`config.mk`:
```
export PLATFORM = asap7
export DESIGN_NAME = fetch_align_ctrl_flat
export DESIGN_NICKNAME = d
export VERILOG_FILES = /design/src/rtl/fetch_align_ctrl_pkg.sv /design/src/rtl/fetch_align_ctrl_if.sv /design/src/rtl/fetch_align_ctrl_comp_detect.sv /design/src/rtl/fetch_align_ctrl.sv /design/src/flat_wrapper.sv
export SDC_FILE = /design/constraint.sdc
export NUM_CORES = 1
export LEC_CHECK = 0
export ABC_AREA = 1
export BUFFER_PORTS_ARGS = -buffer_cell BUFx4_ASAP7_75t_R
export CAP_MARGIN = 20
export CORE_ASPECT_RATIO = 1.4
export CORE_MARGIN = 0.75
export CORE_UTILIZATION = 47
export CORNER = BC
export DETAILED_ROUTE_END_ITERATION = 10
export PLACE_DENSITY = 0.85
export SETUP_SLACK_MARGIN = 5.0
export SYNTH_ARGS = -nofsm -noshare
export SYNTH_HDL_FRONTEND = slang
export SYNTH_HIERARCHICAL = 1
export SYNTH_MINIMUM_KEEP_SIZE = 0
export SYNTH_SLANG_ARGS = --single-unit
```
`constraint.sdc`:
```
# times in ps, capacitances in fF
create_clock -name clk -period 160 [get_ports clk]
set_input_delay 0 -clock clk [delete_from_list [all_inputs] [get_ports clk]]
set_output_delay 0 -clock clk [all_outputs]
set_load 10 [all_outputs]
```
`src/rtl/fetch_align_ctrl_pkg.sv`:
```
// Shared IF<->prefetch control types and constants for the fetch alignment controller.
package c_ext_defs;

  localparam logic [31:0] NOP_INSTR        = 32'h0000_0013;
  localparam logic [31:0] RESET_PC_DEFAULT = 32'h8000_0000;

  typedef struct packed {
    logic instr_req;
    logic access_misalign;
    logic is_comp;
    logic clear;
  } type_if2pref_ctrl_s;

  typedef struct packed {
    logic ack;
  } type_pref2if_ctrl_s;

  typedef struct packed {
    logic [31:0] instr;
  } type_pref2if_data_s;

  typedef enum logic [1:0] {
    S_FLUSH = 2'd0,
    S_REQ   = 2'd1,
    S_ACK   = 2'd2
  } type_fetch_align_state_e;

endpackage

```
`src/rtl/fetch_align_ctrl_if.sv`:
```
// Fetch-to-prefetch control channel: request/clear outward, ack and instruction back.
interface fetch_align_ctrl_if;
  import c_ext_defs::*;

  type_if2pref_ctrl_s ctrl;
  type_pref2if_ctrl_s rsp;
  type_pref2if_data_s data;

  modport master (output ctrl, input rsp, input data);
  modport slave  (input ctrl, output rsp, output data);

endinterface

```
`src/rtl/fetch_align_ctrl_comp_detect.sv`:
```
// Classifies a halfword as a compressed (16-bit) instruction; shared with decode.
module fetch_align_ctrl_comp_detect (
  input  logic [1:0] low_bits,
  output logic       is_comp
);

  assign is_comp = (low_bits != 2'b11);

endmodule

```
`src/rtl/fetch_align_ctrl.sv`:
```
// Fetch-side initiator: tracks the halfword PC, requests instructions from prefetch,
// and presents the aligned instruction to decode; redirects flush and reload the PC.
module fetch_align_ctrl
  import c_ext_defs::*;
#(
  parameter int               XLEN     = 32,
  parameter logic [XLEN-1:0]  RESET_PC = RESET_PC_DEFAULT,
  parameter logic [31:0]      NOP      = NOP_INSTR
) (
  input  logic             clk,
  input  logic             rst_n,
  input  logic             redirect_i,
  input  logic [XLEN-1:0]  redirect_pc_i,
  input  logic             stall_i,
  input  logic             peek_valid_i,
  input  logic [15:0]      peek_hw_i,
  fetch_align_ctrl_if.master pref,
  output logic [31:0]      if_instr_o,
  output logic [XLEN-1:0]  if_pc_o,
  output logic             if_is_comp_o,
  output logic             if_valid_o
);

  type_fetch_align_state_e state_q, state_d;
  type_if2pref_ctrl_s      ctrl;
  logic [XLEN-1:0]         pc_q;
  logic                    comp_q;
  logic                    peek_comp;
  logic                    consume;
  logic                    issue;
  logic                    ack_take;

  fetch_align_ctrl_comp_detect u_comp_detect (
    .low_bits (peek_hw_i[1:0]),
    .is_comp  (peek_comp)
  );

  assign consume  = if_valid_o & ~stall_i;
  // Issue only when the output register will be free to take the result.
  assign issue    = (state_q == S_REQ) & peek_valid_i & (~if_valid_o | ~stall_i);
  assign ack_take = (state_q == S_ACK) & pref.rsp.ack;

  // NOTE: every combinational output gets a default first so no path infers a latch.
  always_comb begin
    state_d = state_q;
    ctrl    = '0;
    if (rst_n) begin
      unique case (state_q)
        S_FLUSH: begin
          ctrl.clear = 1'b1;
          state_d    = S_REQ;
        end
        S_REQ: begin
          if (issue) begin
            ctrl.instr_req       = 1'b1;
            ctrl.access_misalign = pc_q[1];
            ctrl.is_comp         = peek_comp;
            state_d              = S_ACK;
          end
        end
        S_ACK: begin
          ctrl.instr_req       = 1'b1;
          ctrl.access_misalign = pc_q[1];
          ctrl.is_comp         = comp_q;
          if (pref.rsp.ack) state_d = S_REQ;
        end
        default: state_d = S_FLUSH;
      endcase
      if (redirect_i) state_d = S_FLUSH;
    end
  end

  assign pref.ctrl = ctrl;

  // NOTE: reset is synchronous, so it lives inside the clocked block; state uses <= only.
  always_ff @(posedge clk) begin
    if (!rst_n) begin
      state_q      <= S_FLUSH;
      pc_q         <= RESET_PC;
      comp_q       <= 1'b0;
      if_valid_o   <= 1'b0;
      if_instr_o   <= NOP;
      if_pc_o      <= RESET_PC;
      if_is_comp_o <= 1'b0;
    end else begin
      state_q <= state_d;
      if (redirect_i) begin
        // A coinciding ack is dropped: the target PC wins and nothing is loaded.
        pc_q       <= redirect_pc_i & ~XLEN'(1);
        if_valid_o <= 1'b0;
        if_instr_o <= NOP;
      end else begin
        if (issue) comp_q <= peek_comp;
        if (ack_take) begin
          if_instr_o   <= comp_q ? {16'b0, pref.data.instr[15:0]} : pref.data.instr;
          if_pc_o      <= pc_q;
          if_is_comp_o <= comp_q;
          if_valid_o   <= 1'b1;
          pc_q         <= pc_q + (comp_q ? XLEN'(2) : XLEN'(4));
        end else if (consume) begin
          if_valid_o <= 1'b0;
        end
      end
    end
  end

endmodule

```
`src/flat_wrapper.sv`:
```
// flat-port wrapper written by rule: the top's interface ports become plain ports
module fetch_align_ctrl_flat import c_ext_defs::*;
#(
  parameter int               XLEN     = 32,
  parameter logic [XLEN-1:0]  RESET_PC = RESET_PC_DEFAULT,
  parameter logic [31:0]      NOP      = NOP_INSTR
)
  (clk, rst_n, redirect_i, redirect_pc_i, stall_i, peek_valid_i, peek_hw_i, if_instr_o, if_pc_o, if_is_comp_o, if_valid_o, pref_ctrl, pref_rsp, pref_data);
  fetch_align_ctrl_if pref_i ();
  input  logic clk;
  input  logic rst_n;
  input  logic redirect_i;
  input  logic [XLEN-1:0] redirect_pc_i;
  input  logic stall_i;
  input  logic peek_valid_i;
  input  logic [15:0] peek_hw_i;
  output logic [31:0] if_instr_o;
  output logic [XLEN-1:0] if_pc_o;
  output logic if_is_comp_o;
  output logic if_valid_o;
  output wire logic [$bits(pref_i.ctrl)-1:0] pref_ctrl;
  input wire logic [$bits(pref_i.rsp)-1:0] pref_rsp;
  input wire logic [$bits(pref_i.data)-1:0] pref_data;
  assign pref_ctrl = pref_i.ctrl;
  assign pref_i.rsp = pref_rsp;
  assign pref_i.data = pref_data;
  fetch_align_ctrl #(.XLEN(XLEN), .RESET_PC(RESET_PC), .NOP(NOP)) u_core (.clk(clk), .rst_n(rst_n), .redirect_i(redirect_i), .redirect_pc_i(redirect_pc_i), .stall_i(stall_i), .peek_valid_i(peek_valid_i), .peek_hw_i(peek_hw_i), .pref(pref_i), .if_instr_o(if_instr_o), .if_pc_o(if_pc_o), .if_is_comp_o(if_is_comp_o), .if_valid_o(if_valid_o));
endmodule
```
`asap7_excerpts/config.mk`:
```
# Excerpt of asap7/config.mk
# A value set with ?= is a default, which the design's own settings replace.
export DONT_USE_CELLS          = *x1p*_ASAP7* *xp*_ASAP7*
export DONT_USE_CELLS          += SDF* ICG*
export IO_PLACER_H             ?= M4
export IO_PLACER_V             ?= M5
export PLACE_DENSITY ?= 0.60
export MIN_ROUTING_LAYER       ?= M2
export MIN_CLK_ROUTING_LAYER   ?= M4
export MAX_ROUTING_LAYER       ?= M7
```
`asap7_excerpts/tech.lef`:
```
# Excerpt of asap7/lef/asap7_tech_1x_201209.lef
LAYER M2
  TYPE ROUTING ;
  DIRECTION HORIZONTAL ;
  WIDTH 0.018 ;
  PITCH 0.045 0.036 ;
END M2
LAYER M3
  TYPE ROUTING ;
  DIRECTION VERTICAL ;
  PITCH 0.036 ;
  WIDTH 0.018 ;
END M3
LAYER M4
  TYPE ROUTING ;
  DIRECTION HORIZONTAL ;
  PITCH 0.048 ;
  WIDTH 0.024 ;
END M4
LAYER M5
  TYPE ROUTING ;
  DIRECTION VERTICAL ;
  PITCH 0.048 ;
  WIDTH 0.024 ;
END M5
LAYER M6
  TYPE ROUTING ;
  DIRECTION HORIZONTAL ;
  PITCH 0.064 ;
  WIDTH 0.032 ;
END M6
LAYER M7
  TYPE ROUTING ;
  DIRECTION VERTICAL ;
  PITCH 0.064 ;
  WIDTH 0.032 ;
  TYPE ROUTING ;
  DIRECTION VERTICAL ;
END M7
# Excerpt of asap7/lef/asap7sc7p5t_28_R_1x_220121a.lef
SITE asap7sc7p5t
  CLASS CORE ;
  SIZE 0.054 BY 0.270 ;
END asap7sc7p5t
```
`asap7_excerpts/setRC.tcl`:
```
# Excerpt of asap7/setRC.tcl
# Resistance in kohm and capacitance in fF, per um of wire. Final timing uses extracted values instead.
set_layer_rc -layer M2 -resistance 4.62311E-02 -capacitance 1.84542E-01
set_layer_rc -layer M3 -resistance 3.63251E-02 -capacitance 1.53955E-01
set_layer_rc -layer M4 -resistance 2.03083E-02 -capacitance 1.89434E-01
set_layer_rc -layer M5 -resistance 1.93005E-02 -capacitance 1.71593E-01
set_layer_rc -layer M6 -resistance 1.18619E-02 -capacitance 1.76146E-01
set_layer_rc -layer M7 -resistance 1.25311E-02 -capacitance 1.47030E-01
set_wire_rc -signal -resistance 3.23151E-02 -capacitance 1.73323E-01
set_wire_rc -clock -resistance 5.13971E-02 -capacitance 1.44549E-01
```
`asap7_excerpts/cells.lib`:
```
/* Excerpt of the cell library that the flow read, with its values unchanged. It holds, for a
   selection of cell families, the type with the most instances after synthesis of run 1. It also
   covers part of the worst setup path after layout of run 1. Delay tables are given for some arcs
   of that path, cut to the rows and columns near its slews and loads. All files have the units and
   conditions of the first. Everything else is left out. */
/* asap7/lib/NLDM/asap7sc7p5t_INVBUF_RVT_FF_nldm_220122.lib.gz */
library (asap7sc7p5t_INVBUF_RVT_FF_nldm_211120) {
  delay_model : table_lookup;
  capacitive_load_unit (1,ff);
  leakage_power_unit : "1pW";
  time_unit : "1ps";
  voltage_unit : "1V";
  nom_temperature : 0;
  nom_voltage : 0.77;
  operating_conditions (PVT_0P77V_0C) {
    process : 1;
    temperature : 0;
    voltage : 0.77;
  }
  lu_table_template (delay_template_7x7_x1) {
    variable_1 : input_net_transition;
    variable_2 : total_output_net_capacitance;
  }
  cell (BUFx6f_ASAP7_75t_R) {
    area : 0.1458;
    pin (Y) {
      direction : output;
      function : "A";
      timing () {
        related_pin : "A";
        timing_sense : positive_unate;
        timing_type : combinational;
        cell_fall (delay_template_7x7_x1) {
          index_1 ("5, 10, 20, 40");
          index_2 ("2.88, 5.76, 11.52");
          values ( \
            "11.6621, 13.293, 16.0337", \
            "13.3651, 14.9841, 17.745", \
            "16.4406, 18.0847, 20.795", \
            "20.8547, 22.59, 25.426" \
          );
        }
      }
    }
    pin (A) {
      direction : input;
      capacitance : 1.33316;
      rise_capacitance : 1.33316;
      fall_capacitance : 1.32962;
    }
  }
  cell (INVx1_ASAP7_75t_R) {
    area : 0.04374;
    leakage_power () {
      value : 32.6162;
    }
    pin (Y) {
      direction : output;
      function : "!A";
    }
    pin (A) {
      direction : input;
      capacitance : 0.683716;
      rise_capacitance : 0.683678;
      fall_capacitance : 0.683716;
    }
  }
  cell (INVx8_ASAP7_75t_R) {
    area : 0.1458;
    pin (Y) {
      direction : output;
      function : "!A";
      timing () {
        related_pin : "A";
        timing_sense : negative_unate;
        timing_type : combinational;
        cell_fall (delay_template_7x7_x1) {
          index_1 ("10, 20");
          index_2 ("5.76, 11.52");
          values ( \
            "6.00234, 8.15963", \
            "7.46872, 10.2705" \
          );
        }
      }
    }
    pin (A) {
      direction : input;
      capacitance : 5.12139;
      rise_capacitance : 5.12139;
      fall_capacitance : 5.11801;
    }
  }
}
/* asap7/lib/NLDM/asap7sc7p5t_OA_RVT_FF_nldm_211120.lib.gz */
library (asap7sc7p5t_OA_RVT_FF_nldm_211120) {
  cell (OA21x2_ASAP7_75t_R) {
    area : 0.10206;
    leakage_power () {
      value : 118.393;
    }
    pin (Y) {
      direction : output;
      function : "(A1 * B) + (A2 * B)";
    }
    pin (A1) {
      direction : input;
      capacitance : 0.618357;
      rise_capacitance : 0.61012;
      fall_capacitance : 0.618357;
    }
    pin (A2) {
      direction : input;
      capacitance : 0.64849;
      rise_capacitance : 0.64849;
      fall_capacitance : 0.648421;
    }
    pin (B) {
      direction : input;
      capacitance : 0.636321;
      rise_capacitance : 0.636321;
      fall_capacitance : 0.629252;
    }
  }
}
/* asap7/lib/NLDM/asap7sc7p5t_SIMPLE_RVT_FF_nldm_211120.lib.gz */
library (asap7sc7p5t_SIMPLE_RVT_FF_nldm_250407) {
  lu_table_template (delay_template_7x7) {
    variable_1 : input_net_transition;
    variable_2 : total_output_net_capacitance;
  }
  cell (NAND2x1_ASAP7_75t_R) {
    area : 0.08748;
    cell_leakage_power : 73.0228;
    leakage_power () {
      value : 73.0228;
    }
    pin (Y) {
      direction : output;
      function : "(!A) + (!B)";
    }
    pin (A) {
      direction : input;
      capacitance : 1.07898;
      rise_capacitance : 1.07898;
      fall_capacitance : 1.04531;
    }
    pin (B) {
      direction : input;
      capacitance : 1.08055;
      rise_capacitance : 1.07894;
      fall_capacitance : 1.08055;
    }
  }
  cell (NOR2x1_ASAP7_75t_R) {
    area : 0.08748;
    cell_leakage_power : 45.8729;
    leakage_power () {
      value : 45.8729;
    }
    pin (Y) {
      direction : output;
      function : "(!A * !B)";
    }
    pin (A) {
      direction : input;
      capacitance : 1.08944;
      rise_capacitance : 1.05275;
      fall_capacitance : 1.08944;
    }
    pin (B) {
      direction : input;
      capacitance : 1.10419;
      rise_capacitance : 1.10419;
      fall_capacitance : 1.10223;
    }
  }
  cell (OR4x1_ASAP7_75t_R) {
    area : 0.10206;
    pin (Y) {
      direction : output;
      function : "(A) + (B) + (C) + (D)";
      timing () {
        related_pin : "D";
        timing_sense : positive_unate;
        timing_type : combinational;
        cell_fall (delay_template_7x7) {
          index_1 ("5, 10, 20");
          index_2 ("0.72, 1.44");
          values ( \
            "25.4774, 28.3551", \
            "26.2724, 29.148", \
            "27.7786, 30.6621" \
          );
        }
      }
    }
    pin (A) {
      direction : input;
      capacitance : 0.65693;
      rise_capacitance : 0.65693;
      fall_capacitance : 0.65538;
    }
    pin (B) {
      direction : input;
      capacitance : 0.613645;
      rise_capacitance : 0.602144;
      fall_capacitance : 0.613645;
    }
    pin (C) {
      direction : input;
      capacitance : 0.612334;
      rise_capacitance : 0.599666;
      fall_capacitance : 0.612334;
    }
    pin (D) {
      direction : input;
      capacitance : 0.630443;
      rise_capacitance : 0.61667;
      fall_capacitance : 0.630443;
    }
  }
}
/* asap7/lib/NLDM/asap7sc7p5t_SEQ_RVT_FF_nldm_220123.lib */
library (asap7sc7p5t_SEQ_RVT_FF_nldm_220123) {
  lu_table_template (delay_template_7x7) {
    variable_1 : input_net_transition;
    variable_2 : total_output_net_capacitance;
  }
  cell (DFFHQNx1_ASAP7_75t_R) {
    area : 0.2916;
    leakage_power () {
      value : 150.698;
    }
    pin (QN) {
      direction : output;
      function : "IQN";
      timing () {
        related_pin : "CLK";
        timing_sense : non_unate;
        timing_type : rising_edge;
        cell_rise (delay_template_7x7) {
          index_1 ("20, 40");
          index_2 ("1.44, 2.88");
          values ( \
            "41.225, 46.6707", \
            "44.9369, 50.3807" \
          );
        }
      }
    }
    pin (CLK) {
      direction : input;
      capacitance : 0.52201;
      rise_capacitance : 0.517449;
      fall_capacitance : 0.52201;
    }
    pin (D) {
      direction : input;
      capacitance : 0.62135;
      rise_capacitance : 0.62135;
      fall_capacitance : 0.619256;
    }
    ff (IQN,IQNN) {
      clocked_on : "CLK";
      next_state : "!D";
    }
  }
}
```
Word level (Yosys, flattened, before mapping)
Cells that the tools add are included.
- register bits: 101
- input bits: 86
- memory bits (read-only): 0
- output and inout port bits: 70
- bits in latches: 0
- logic and storage cells: 43
- memory bits (writable): 0
- memories kept: 0
- shift-type cells: 0
- reductions and logical operators: 7
- div/mod/pow operators: 0
- multipliers: 0
- add/subtract/negate cells: 1
- $lt $le $gt $ge: 0
- mux-type cells: 13
- bitwise gates (word level): 9
- eq/ne operators: 5
- operators by type and width (cell ; number):
    $mux 32 ; 3
    $add 32x32->32 ; 1
    $mux 3 ; 2
    $pmux 2 s3 ; 1
    $pmux 3 s2 ; 1
    $reduce_and 2->1 ; 3
    $and 1x1->1 ; 4
    $mux 2 ; 2
    $mux 4 ; 1
    $ne 2x2->1 const B ; 2
    $not 1->1 ; 4
    $reduce_bool 2->1 ; 2
    $mux 1 ; 3
    $eq 2x1->1 const B ; 1
    $eq 2x2->1 const B ; 1
    $logic_not 2->1 ; 1
    $ne 2x1->1 const B ; 1
    $reduce_or 2->1 ; 1
    $or 1x1->1 ; 1

Depth between registers and ports, before layout
Gate-level depths: netlist of run 1.
- word-level depth: 6
- depth in mapped cells: 10
- mapped depth without buffers: 9

Hierarchy
Netlist of run 1, hierarchy kept.
- by module, submodules not included (module ; times used ; area an instance (µm²) ; seq. area each (µm²) ; cells each):
    fetch_align_ctrl ; 1 ; 79.432 ; 28.868 ; 668
    fetch_align_ctrl_comp_detect ; 1 ; 0.146 ; 0.000 ; 1

Least setup slack after synthesis of run 1
OpenSTA, ideal clock, no wires.
- kind: register -> register
- from: register u_core.state_q[1]
- to: register u_core.pc_q[4]
- clock period less this slack: 181.8 ps
- path slack: -21.8 ps
- setup time: 15.1 ps
- path buffers: 1
- data required time: 144.9 ps
- data arrival time: 166.7 ps
- cell stages (with the launch flop): 8
- cell sequence: DFFHQNx1 -> NOR2x2 -> NAND2x2 -> BUFx3 -> INVx3 -> NAND2x1 -> XOR2x2 -> OA21x2
- cells in the longest elaborated chain, start to end: 3
- RTL lines (what ; RTL line ; RTL):
    from (decl) ; fetch_align_ctrl.sv:24 ; type_fetch_align_state_e state_q, state_d;
    from (signal assigned) ; fetch_align_ctrl.sv:86 ; state_q <= state_d;
    $eq 2x2->1 ; fetch_align_ctrl.sv:41 ; assign ack_take = (state_q == S_ACK) & pref.rsp.ack;
    $and 1x1->1 ; fetch_align_ctrl.sv:41 ;
    $reduce_bool 2->1 (no line) ; -- ;
    to (signal assigned) ; fetch_align_ctrl.sv:89 ; pc_q <= redirect_pc_i & ~XLEN'(1);
    to (signal assigned) ; fetch_align_ctrl.sv:99 ; pc_q <= pc_q + (comp_q ? XLEN'(2) : XLEN'(4));
    to (decl) ; fetch_align_ctrl.sv:26 ; logic [XLEN-1:0] pc_q;
Every way passes these cells.
A chain may end at the register's enable or synchronous reset.

Worst setup path in the final report of run 1
- from: register u_core.state_q[0]
- to: register u_core.pc_q[20]
The elaborated chain is that of the path after synthesis.

The excerpt's cells in the synthesized netlist of run 1
- instances and area (cell ; number ; area (µm²)):
    INVx1 ; 113 ; 4.943
    DFFHQNx1 ; 99 ; 28.868
    NOR2x1 ; 76 ; 6.648
    NAND2x1 ; 69 ; 6.036
    OA21x2 ; 64 ; 6.532
    BUFx6f ; 4 ; 0.583
    OR4x1 ; 4 ; 0.408
    types not in the excerpt (27) ; 240 ; 25.559
    total ; 669 ; 79.578

Worst setup path after layout of run 1, arc by arc
Loads are pin plus wire capacitance. Wire resistance can move a delay away from a plain table lookup.
- kind: register -> register
- clock arrival at the launching flip-flop: 50.2 ps
- arc by arc (cell ; pins ; transitions ; wire delay to the input (ps) ; input transition (ps) ; fanout ; load capacitance (fF) ; arc delay (ps)):
    DFFHQNx1 ; CLK->QN ; rise->rise ; 0.0 ; 24.1 ; 2 ; 2.63 ; 46.3
    INVx2 ; A->Y ; rise->fall ; 0.3 ; 24.7 ; 4 ; 5.34 ; 14.1
    NOR2x2 ; B->Y ; fall->rise ; 0.6 ; 19.4 ; 2 ; 3.88 ; 13.3
    NAND2x2 ; B->Y ; rise->fall ; 0.3 ; 17.9 ; 3 ; 4.78 ; 12.0
    NOR2x2 ; B->Y ; fall->rise ; 0.5 ; 16.8 ; 4 ; 5.71 ; 15.2
    BUFx6f ; A->Y ; rise->rise ; 0.5 ; 23.4 ; 2 ; 6.07 ; 17.5
    INVx8 ; A->Y ; rise->fall ; 0.6 ; 10.2 ; 6 ; 11.26 ; 7.3
    BUFx6f ; A->Y ; fall->fall ; 2.0 ; 12.4 ; 4 ; 4.37 ; 14.8
    OR4x1 ; D->Y ; fall->fall ; 0.3 ; 7.5 ; 1 ; 1.15 ; 27.6
    AOI21x1 ; A2->Y ; fall->rise ; 0.0 ; 12.1 ; 1 ; 0.67 ; 9.0
- data arrival time: 232.5 ps
- data required time: 198.8 ps
- path slack: -33.7 ps

==> impl_metrics.toml, run 1 <==
[synthesis]
synth_most_common_cell = "INVx1_ASAP7_75t_R"
synth_seq_area_share = 0.363
synthesis.nets = 755
synthesized_cell_area_um2 = 79.6
syn_inst = 669
synth_largest_type_area_fraction = 0.363
ys_types = 34
synthFlopType = "DFFHQNx1_ASAP7_75t_R"
total_number_of_yosys_warnings = 34
synth_top_cell_by_area = "DFFHQNx1_ASAP7_75t_R"
synth.cells.most_frequent = "113 x INVx1_ASAP7_75t_R, 99 x DFFHQNx1_ASAP7_75t_R, 76 x NOR2x1_ASAP7_75t_R"
synth-seq-cells = 99
synthesis.area_per_instance_um2 = 0.119
async_flop_share = 0
ys_top_cells_by_area = "DFFHQNx1_ASAP7_75t_R 36%, NOR2x1_ASAP7_75t_R 8.4%, OA21x2_ASAP7_75t_R 8.2%"

[power_and_ir_drop]
power.share.switching = 0.273
p_comb_frac = 0.197
power.switching_uw = 564
power.clock.fraction = 0.332
pwr-share-seq = 0.471
vdd_drop_max_v = 0.0113
power_density_mw_per_mm2 = 16800
cellLeakagePower_uw = 0.0923
intPower_uw = 1500

[worst_setup_path]
worstPathBufferInverterCount = 4
timing.rr.start = "u_core/state_q[0]"
critPathTopFamily = "simple AND/OR/NAND/NOR gates"
timing.critical_path.arrival_ps = 233
worst_path_largest_cell_delay_ps = 46
worst-path-stages = 9
cp.required_ps = 199
critical_path.slowest_cell = "DFFHQNx1_ASAP7_75t_R"
critical_path_peak_fanout = 6
worst-r2r-cell-count = 9
r2r-end = "u_core/pc_q[20]"
timing.reg2reg.setup_slack_ps = -34
worst_setup_path_start_kind = "register"
worstPathCellList = "INVx2 > NOR2x2 > NAND2x2 > NOR2x2 > BUFx6f > INVx8 > BUFx6f > OR4x1 > AOI21x1"
worst-setup-path-type = "register to register"
worst_setup_path_end_kind = "register"

[layout]
design.final.nets = 1121
diodes = 0
syn2layout_area_growth_pct = 54.4
layout-drive-gt1-share = 0.580
multi_input_area_um2 = 44.0
seq_area_um2 = 28.9
layout.filler_cells = 715
fin_util = 0.741

[floorplan]
horizontal_die_dimension_um = 12.5
area_of_the_core_um2 = 166
floorplan.die.height_um = 16.9
initial_utilization = 0.480
die_area_um2 = 211
core.rowCount = 56
boundaryPins = 156

[run_status]
run_status = "finished with violations"
failed_checks = "negative setup slack"

[drt]
drt-m2-wl_um = 731
number_of_routed_nets_with_antenna_violations = 0
overall_via_count_from_detail_route = 7241
m4RoutedLength_um = 189
firstDrtPassIters = 4
avgViaCountPerCell = 6.29
drt_iter0_markers = 98
wirelength_um = 2270
top_layer_used = "M5"
routed_len_inst_um = 1.97
post-route-drc-count = 0
m3_wirelength_um = 1270

[clocking]
clock_root_cell = "BUFx4_ASAP7_75t_R"
cts_tree = "built"
cts_buffer_depth = 2
cts_made_buffers = 9
htree_levels = 3
cts.sinks = 99
cts.clk_slew.worst_paths_ps = 24
clk_latency_ps = 51

[place]
gp_congestion = 0.567
place.port_buffers = 139
detailedPlacementHpwl_um = 1410

[grt]
grt_overflow = 0
global_route_wire_length_before_repair_um = 3460
track_usage = 0.129
grt_pass1_vias = 7137
grt_max_degree = 39

[timing]
post-route-worst-setup-slack_ps = -33.7
fmax_mhz = 5160
final_slew_viol_count = 0
grt_setup_unrepaired = "true"
setup_total_negative_slack_ps = -2145
setup-violations-final = 100
fin_worst_skew_ps = 3.67
share_of_the_cycle_needed_by_the_critical_path_after_routing = 1.21
transition_at_the_pin_with_the_smallest_max_transition_slack_ps = 65.7
layout_min_cycle_time_ps = 194
timing.final.hold_violations = 0
max_transition_margin = 0.795

[flow_run]
drv.max_cap_violation_count = 0

[min_path]
min_to = "u_core/pc_q[16]"
min-delay-path-class = "primary input to register"
timing.hold.worst.start = "redirect_pc_i[16]"
hold-path-cell-count = 7
-- cell families (layout without fill, tap and decap cells) --
| group | after synthesis | after routing | share of synthesized area |
|---|---|---|---|
| compound gates | 207 | 207 | 0.286 |
| xor+xnor | 3 | 3 | 0.00605 |
| buf+inv | 164 | 535 | 0.115 |
| flops | 99 | 99 | 0.363 |
| other cells | 1 | 1 | 0.000550 |
| simple gates | 195 | 195 | 0.230 |
-- state kept, by name (all words and copies together), names as in the netlist --
register and cells:
u_core/if_instr_o 32, u_core/if_pc_o 31, u_core/pc_q 31, u_core/state_q 2, u_core/comp_q 1, u_core/if_is_comp_o 1, u_core/if_valid_o 1
-- worst reg2reg max path, stage by stage, from the launching register on --
cell and delay, ps:
DFFHQNx1_ASAP7_75t_R 46, INVx2_ASAP7_75t_R 14, NOR2x2_ASAP7_75t_R 14, NAND2x2_ASAP7_75t_R 12
NOR2x2_ASAP7_75t_R 16, BUFx6f_ASAP7_75t_R 18, INVx8_ASAP7_75t_R 8, BUFx6f_ASAP7_75t_R 17
OR4x1_ASAP7_75t_R 28, AOI21x1_ASAP7_75t_R 9
-- power groups by stage --
stage          Combinational, uW  Clock (uW)  Sequential, uW
4_1_cts                      389         684             972
3_5_place_dp                 295           0            1010
3_3_place_gp                 293           0            1010
2_1_floorplan                188           0            1000
6_report                     407         685             972
5_1_grt                      419         711             974
-- repair_timing --
| item | CTS | global route |
|---|---|---|
| endpoints found under the setup margin | 100 | 101 |
| cloned | 6 | 0 |
| resized for setup | 86 | 25 |
| hold endpoints to repair | 69 | 0 |
| pin swaps | 37 | 23 |
| setup buffers | 20 | 13 |
| hold buffers | 140 | 0 |
-- how the worst max path moves through the flow --
stage	start	end	slack, ps
CTS	u_core/state_q[1]	pref_ctrl[1]	-25
detailed placement	u_core/state_q[0]	u_core/if_pc_o[28]	-32
finish	u_core/state_q[0]	u_core/pc_q[20]	-34
global route	u_core/state_q[1]	pref_ctrl[1]	-38
global placement	u_core/state_q[0]	u_core/if_pc_o[27]	-29
floorplan	u_core/state_q[0]	u_core/pc_q[13]	-17
-- per-layer routing --
metal / GRT usage / vias up
M6: 0 / 0
M1: - / 2870
M5: 0.0304 / 0
M3: 0.306 / 451
M2: 0.255 / 3841
M4: 0.0230 / 79
M7: 0 / -
-- per-stage QoR --
| step | hold slack, ps | power [uW] | setup WS, ps | cells | instance area (um2) |
|---|---|---|---|---|---|
| 2_1_floorplan | 3.63 | 1190 | -17.1 | 669 | 81.2 |
| 4_1_cts | 0.110 | 2040 | -25.0 | 1142 | 121 |
| 3_3_place_gp | 22.6 | 1300 | -29.1 | 960 | 102 |
| 3_5_place_dp | 22.6 | 1300 | -31.8 | 960 | 102 |
| 6_report | 1.28 | 2060 | -33.7 | 1152 | 123 |
| 5_1_grt | 0.457 | 2100 | -38.0 | 1152 | 123 |
-- cell type report --
class / count / area share
timing repair buffer: 402 / 0.318
clock buffer: 11 / 0.0146
tap: 112 / 0.0266
clock inverter: 5 / 0.00380
sequential: 99 / 0.235
inverter: 117 / 0.0443
tie: 1 / 0.000356
multi-input combinational: 405 / 0.358
-- layout by cell type, fill, tap and decap left out, types with 4 or more instances in the layout --
cell type / Yosys / layout
BUFx4_ASAP7_75t_R: 0 / 145
BUFx2_ASAP7_75t_R: 33 / 140
INVx1_ASAP7_75t_R: 113 / 108
DFFHQNx1_ASAP7_75t_R: 99 / 97
BUFx3_ASAP7_75t_R: 9 / 85
OA21x2_ASAP7_75t_R: 64 / 64
NOR2x1_ASAP7_75t_R: 76 / 63
NAND2x1_ASAP7_75t_R: 69 / 45
AOI21x1_ASAP7_75t_R: 42 / 42
OA211x2_ASAP7_75t_R: 38 / 38
AO21x1_ASAP7_75t_R: 34 / 34
NAND2x2_ASAP7_75t_R: 5 / 29
BUFx6f_ASAP7_75t_R: 4 / 25
OAI22x1_ASAP7_75t_R: 17 / 17
NOR2x2_ASAP7_75t_R: 3 / 16
OR2x2_ASAP7_75t_R: 14 / 14
BUFx12f_ASAP7_75t_R: 0 / 13
OAI21x1_ASAP7_75t_R: 8 / 8
NAND3x1_ASAP7_75t_R: 7 / 7
INVx2_ASAP7_75t_R: 2 / 6
AND2x2_ASAP7_75t_R: 8 / 6
OR4x1_ASAP7_75t_R: 4 / 4
Note: power is estimated with default switching activity, not from simulation.
==> inputs of run 2 (changes only) <==
--- a/config.mk
+++ b/config.mk
@@ -10,5 +10,5 @@
 export CAP_MARGIN = 20
 export CORE_ASPECT_RATIO = 1.4
-export CORE_MARGIN = 0.75
+export CORE_MARGIN = 2
 export CORE_UTILIZATION = 47
 export CORNER = BC
==> constraint.sdc (replaced) <==
# times in ps, capacitances in fF
create_clock -name clk -period 160 [get_ports clk]
set_input_delay 0 -clock clk [delete_from_list [all_inputs] [get_ports clk]]
set_output_delay 0 -clock clk [all_outputs]
set_load 5 [all_outputs]
==> run 2 against run 1 <==
Net effect: the flow still finishes with violations (negative setup slack); routed wire length grew 14%; final cell count grew 0.26%; power shrank 2.5%; die area grew 38%; critical path type is now register to output port; worst hold slack lost 0.23 ps; clock power shrank 5.5%; non-clock buffer count grew 2; flip-flop and latch count is the same.
==> impl_metrics.toml, run 2 (same netlist as run 1, synthesis figures left out) <==
[drt]
m4RoutedLength_um = 221
overall_via_count_from_detail_route = 7573
avgViaCountPerCell = 6.56
drt_iter0_markers = 126
drt-m2-wl_um = 824
number_of_routed_nets_with_antenna_violations = 0
top_layer_used = "M5"
routed_len_inst_um = 2.24
wirelength_um = 2590
m3_wirelength_um = 1420
firstDrtPassIters = 4
post-route-drc-count = 0

[clocking]
clock_root_cell = "BUFx4_ASAP7_75t_R"
cts.clk_slew.worst_paths_ps = 25
cts_buffer_depth = 2
cts_tree = "built"
cts_made_buffers = 9
htree_levels = 3
cts.sinks = 99
clk_latency_ps = 52

[timing]
setup_total_negative_slack_ps = -2420
post-route-worst-setup-slack_ps = -35.1
grt_setup_unrepaired = "true"
max_transition_margin = 0.777
fin_worst_skew_ps = 4.64
layout_min_cycle_time_ps = 195
timing.final.hold_violations = 0
setup-violations-final = 99
share_of_the_cycle_needed_by_the_critical_path_after_routing = 1.22
fmax_mhz = 5130
final_slew_viol_count = 0
transition_at_the_pin_with_the_smallest_max_transition_slack_ps = 71.3

[worst_setup_path]
cp.required_ps = 160
worst-setup-path-type = "register to output port"
worstPathCellList = "INVx2 > BUFx3 > NOR2x2 > BUFx3 > OA21x2 > AND2x2 > BUFx6f"
timing.critical_path.arrival_ps = 195
worst_path_largest_cell_delay_ps = 45
worst_setup_path_end_kind = "output port"
critical_path_peak_fanout = 2
worst_setup_path_start_kind = "register"
timing.reg2reg.setup_slack_ps = -35
critical-path-top-cell-by-count = "BUFx3_ASAP7_75t_R"
critical_path.slowest_cell = "DFFHQNx1_ASAP7_75t_R"

[layout]
syn2layout_area_growth_pct = 54.8
top_register = "u_core/if_instr_o"
layout.filler_cells = 647
fin_util = 0.747
post_route_cell_area_um2 = 123
layout-drive-gt1-share = 0.581
layout_top_registers = "u_core/if_instr_o x32, u_core/if_pc_o x31, u_core/pc_q x31"
layout_commonest_cell = "BUFx4_ASAP7_75t_R"
diodes = 0
design.final.nets = 1124
largest_reg_flops = 32
layout_common_cells = "145 x BUFx4_ASAP7_75t_R, 144 x BUFx2_ASAP7_75t_R, 110 x INVx1_ASAP7_75t_R"

[place]
post_dp_cell_area_um2 = 103
detailedPlacementHpwl_um = 1560
place.port_buffers = 139
gp_congestion = 0.591
place_ws_ps = -29.3

[floorplan]
horizontal_die_dimension_um = 15.0
initial_utilization = 0.482
floorplan.die.height_um = 19.4
boundaryPins = 156
die_area_um2 = 291
area_of_the_core_um2 = 165
core.rowCount = 56

[run_status]
run_status = "finished with violations"
failed_checks = "negative setup slack"

[power_and_ir_drop]
pwr-share-seq = 0.483
power.clock.fraction = 0.321
p_comb_frac = 0.195
power.switching_uw = 576
power.share.switching = 0.286
intPower_uw = 1440
vdd_drop_max_v = 0.0102
power_density_mw_per_mm2 = 16300
cellLeakagePower_uw = 0.0926

[min_path]
min-delay-path-class = "primary input to register"

[flow_run]
drv.max_cap_violation_count = 0

[grt]
grt_max_degree = 39
grt_overflow = 0
track_usage = 0.0920
grt_pass1_vias = 6907
global_route_wire_length_before_repair_um = 3520
[run 2: area by class of cell]
cell class,instances,area (um2),share of cell area
clock buffers,11,1.47,0.0120
clock inverters,5,0.816,0.00663
inverters,117,5.35,0.0434
multi-input cells,405,44.0,0.357
flip-flops and latches,99,28.9,0.235
well taps,112,3.27,0.0265
tie cells,1,0.0437,0.000355
repair buffers,404,39.2,0.319
repair inverters,1,0.102,0.000829
[run 2: timing repair]
item                                    in CTS  in global routing
resized for setup                           24                 79
pin swaps                                   15                 36
gates cloned                                 2                  5
endpoints found under the hold margin       69                  6
setup buffers                               12                 11
hold buffers                               138                  6
endpoints found under the setup margin      99                100
[run 2: worst max-delay path: cells and delay by family (launching register included)]
kind	cells	cell delay, ps
AOI/OAI and AO/OA	1	18
and+or+nand+nor	2	26
DFF	1	45
buffers and inverters	4	53
[run 2: metrics by stage]
step | instances | power [uW] | hold WS, ps
floorplan | 669 | 1180 | 3.63
global placement | 966 | 1290 | 22.2
detailed placement | 966 | 1300 | 22.2
CTS | 1134 | 1980 | 0.0973
global route | 1155 | 2050 | 0.124
finish | 1155 | 2010 | 1.04
[run 2: power groups by stage]
| stage | Clock, uW | Sequential, uW | Combinational [uW] |
|---|---|---|---|
| after detailed placement | 0 | 1010 | 287 |
| after CTS | 639 | 971 | 367 |
| after global routing | 671 | 974 | 405 |
| final | 647 | 973 | 393 |
| after floorplan | 0 | 1000 | 179 |
| after global placement | 0 | 1010 | 285 |
[run 2: worst paths after layout]
kind	end	depth (start not counted)	start
max	pref_ctrl[2]	7	u_core/state_q[0]
min	u_core/pc_q[13]	7	redirect_pc_i[13]
max reg2reg	u_core/pc_q[4]	10	u_core/state_q[0]
min reg2reg	u_core/if_pc_o[6]	1	u_core/if_pc_o[6]
[run 2: routing by layer]
| metal | track usage | up-vias |
|---|---|---|
| M1 | - | 2876 |
| M2 | 0.181 | 4005 |
| M3 | 0.207 | 577 |
| M4 | 0.0237 | 115 |
| M5 | 0.0300 | 0 |
| M6 | 0 | 0 |
| M7 | 0 | - |
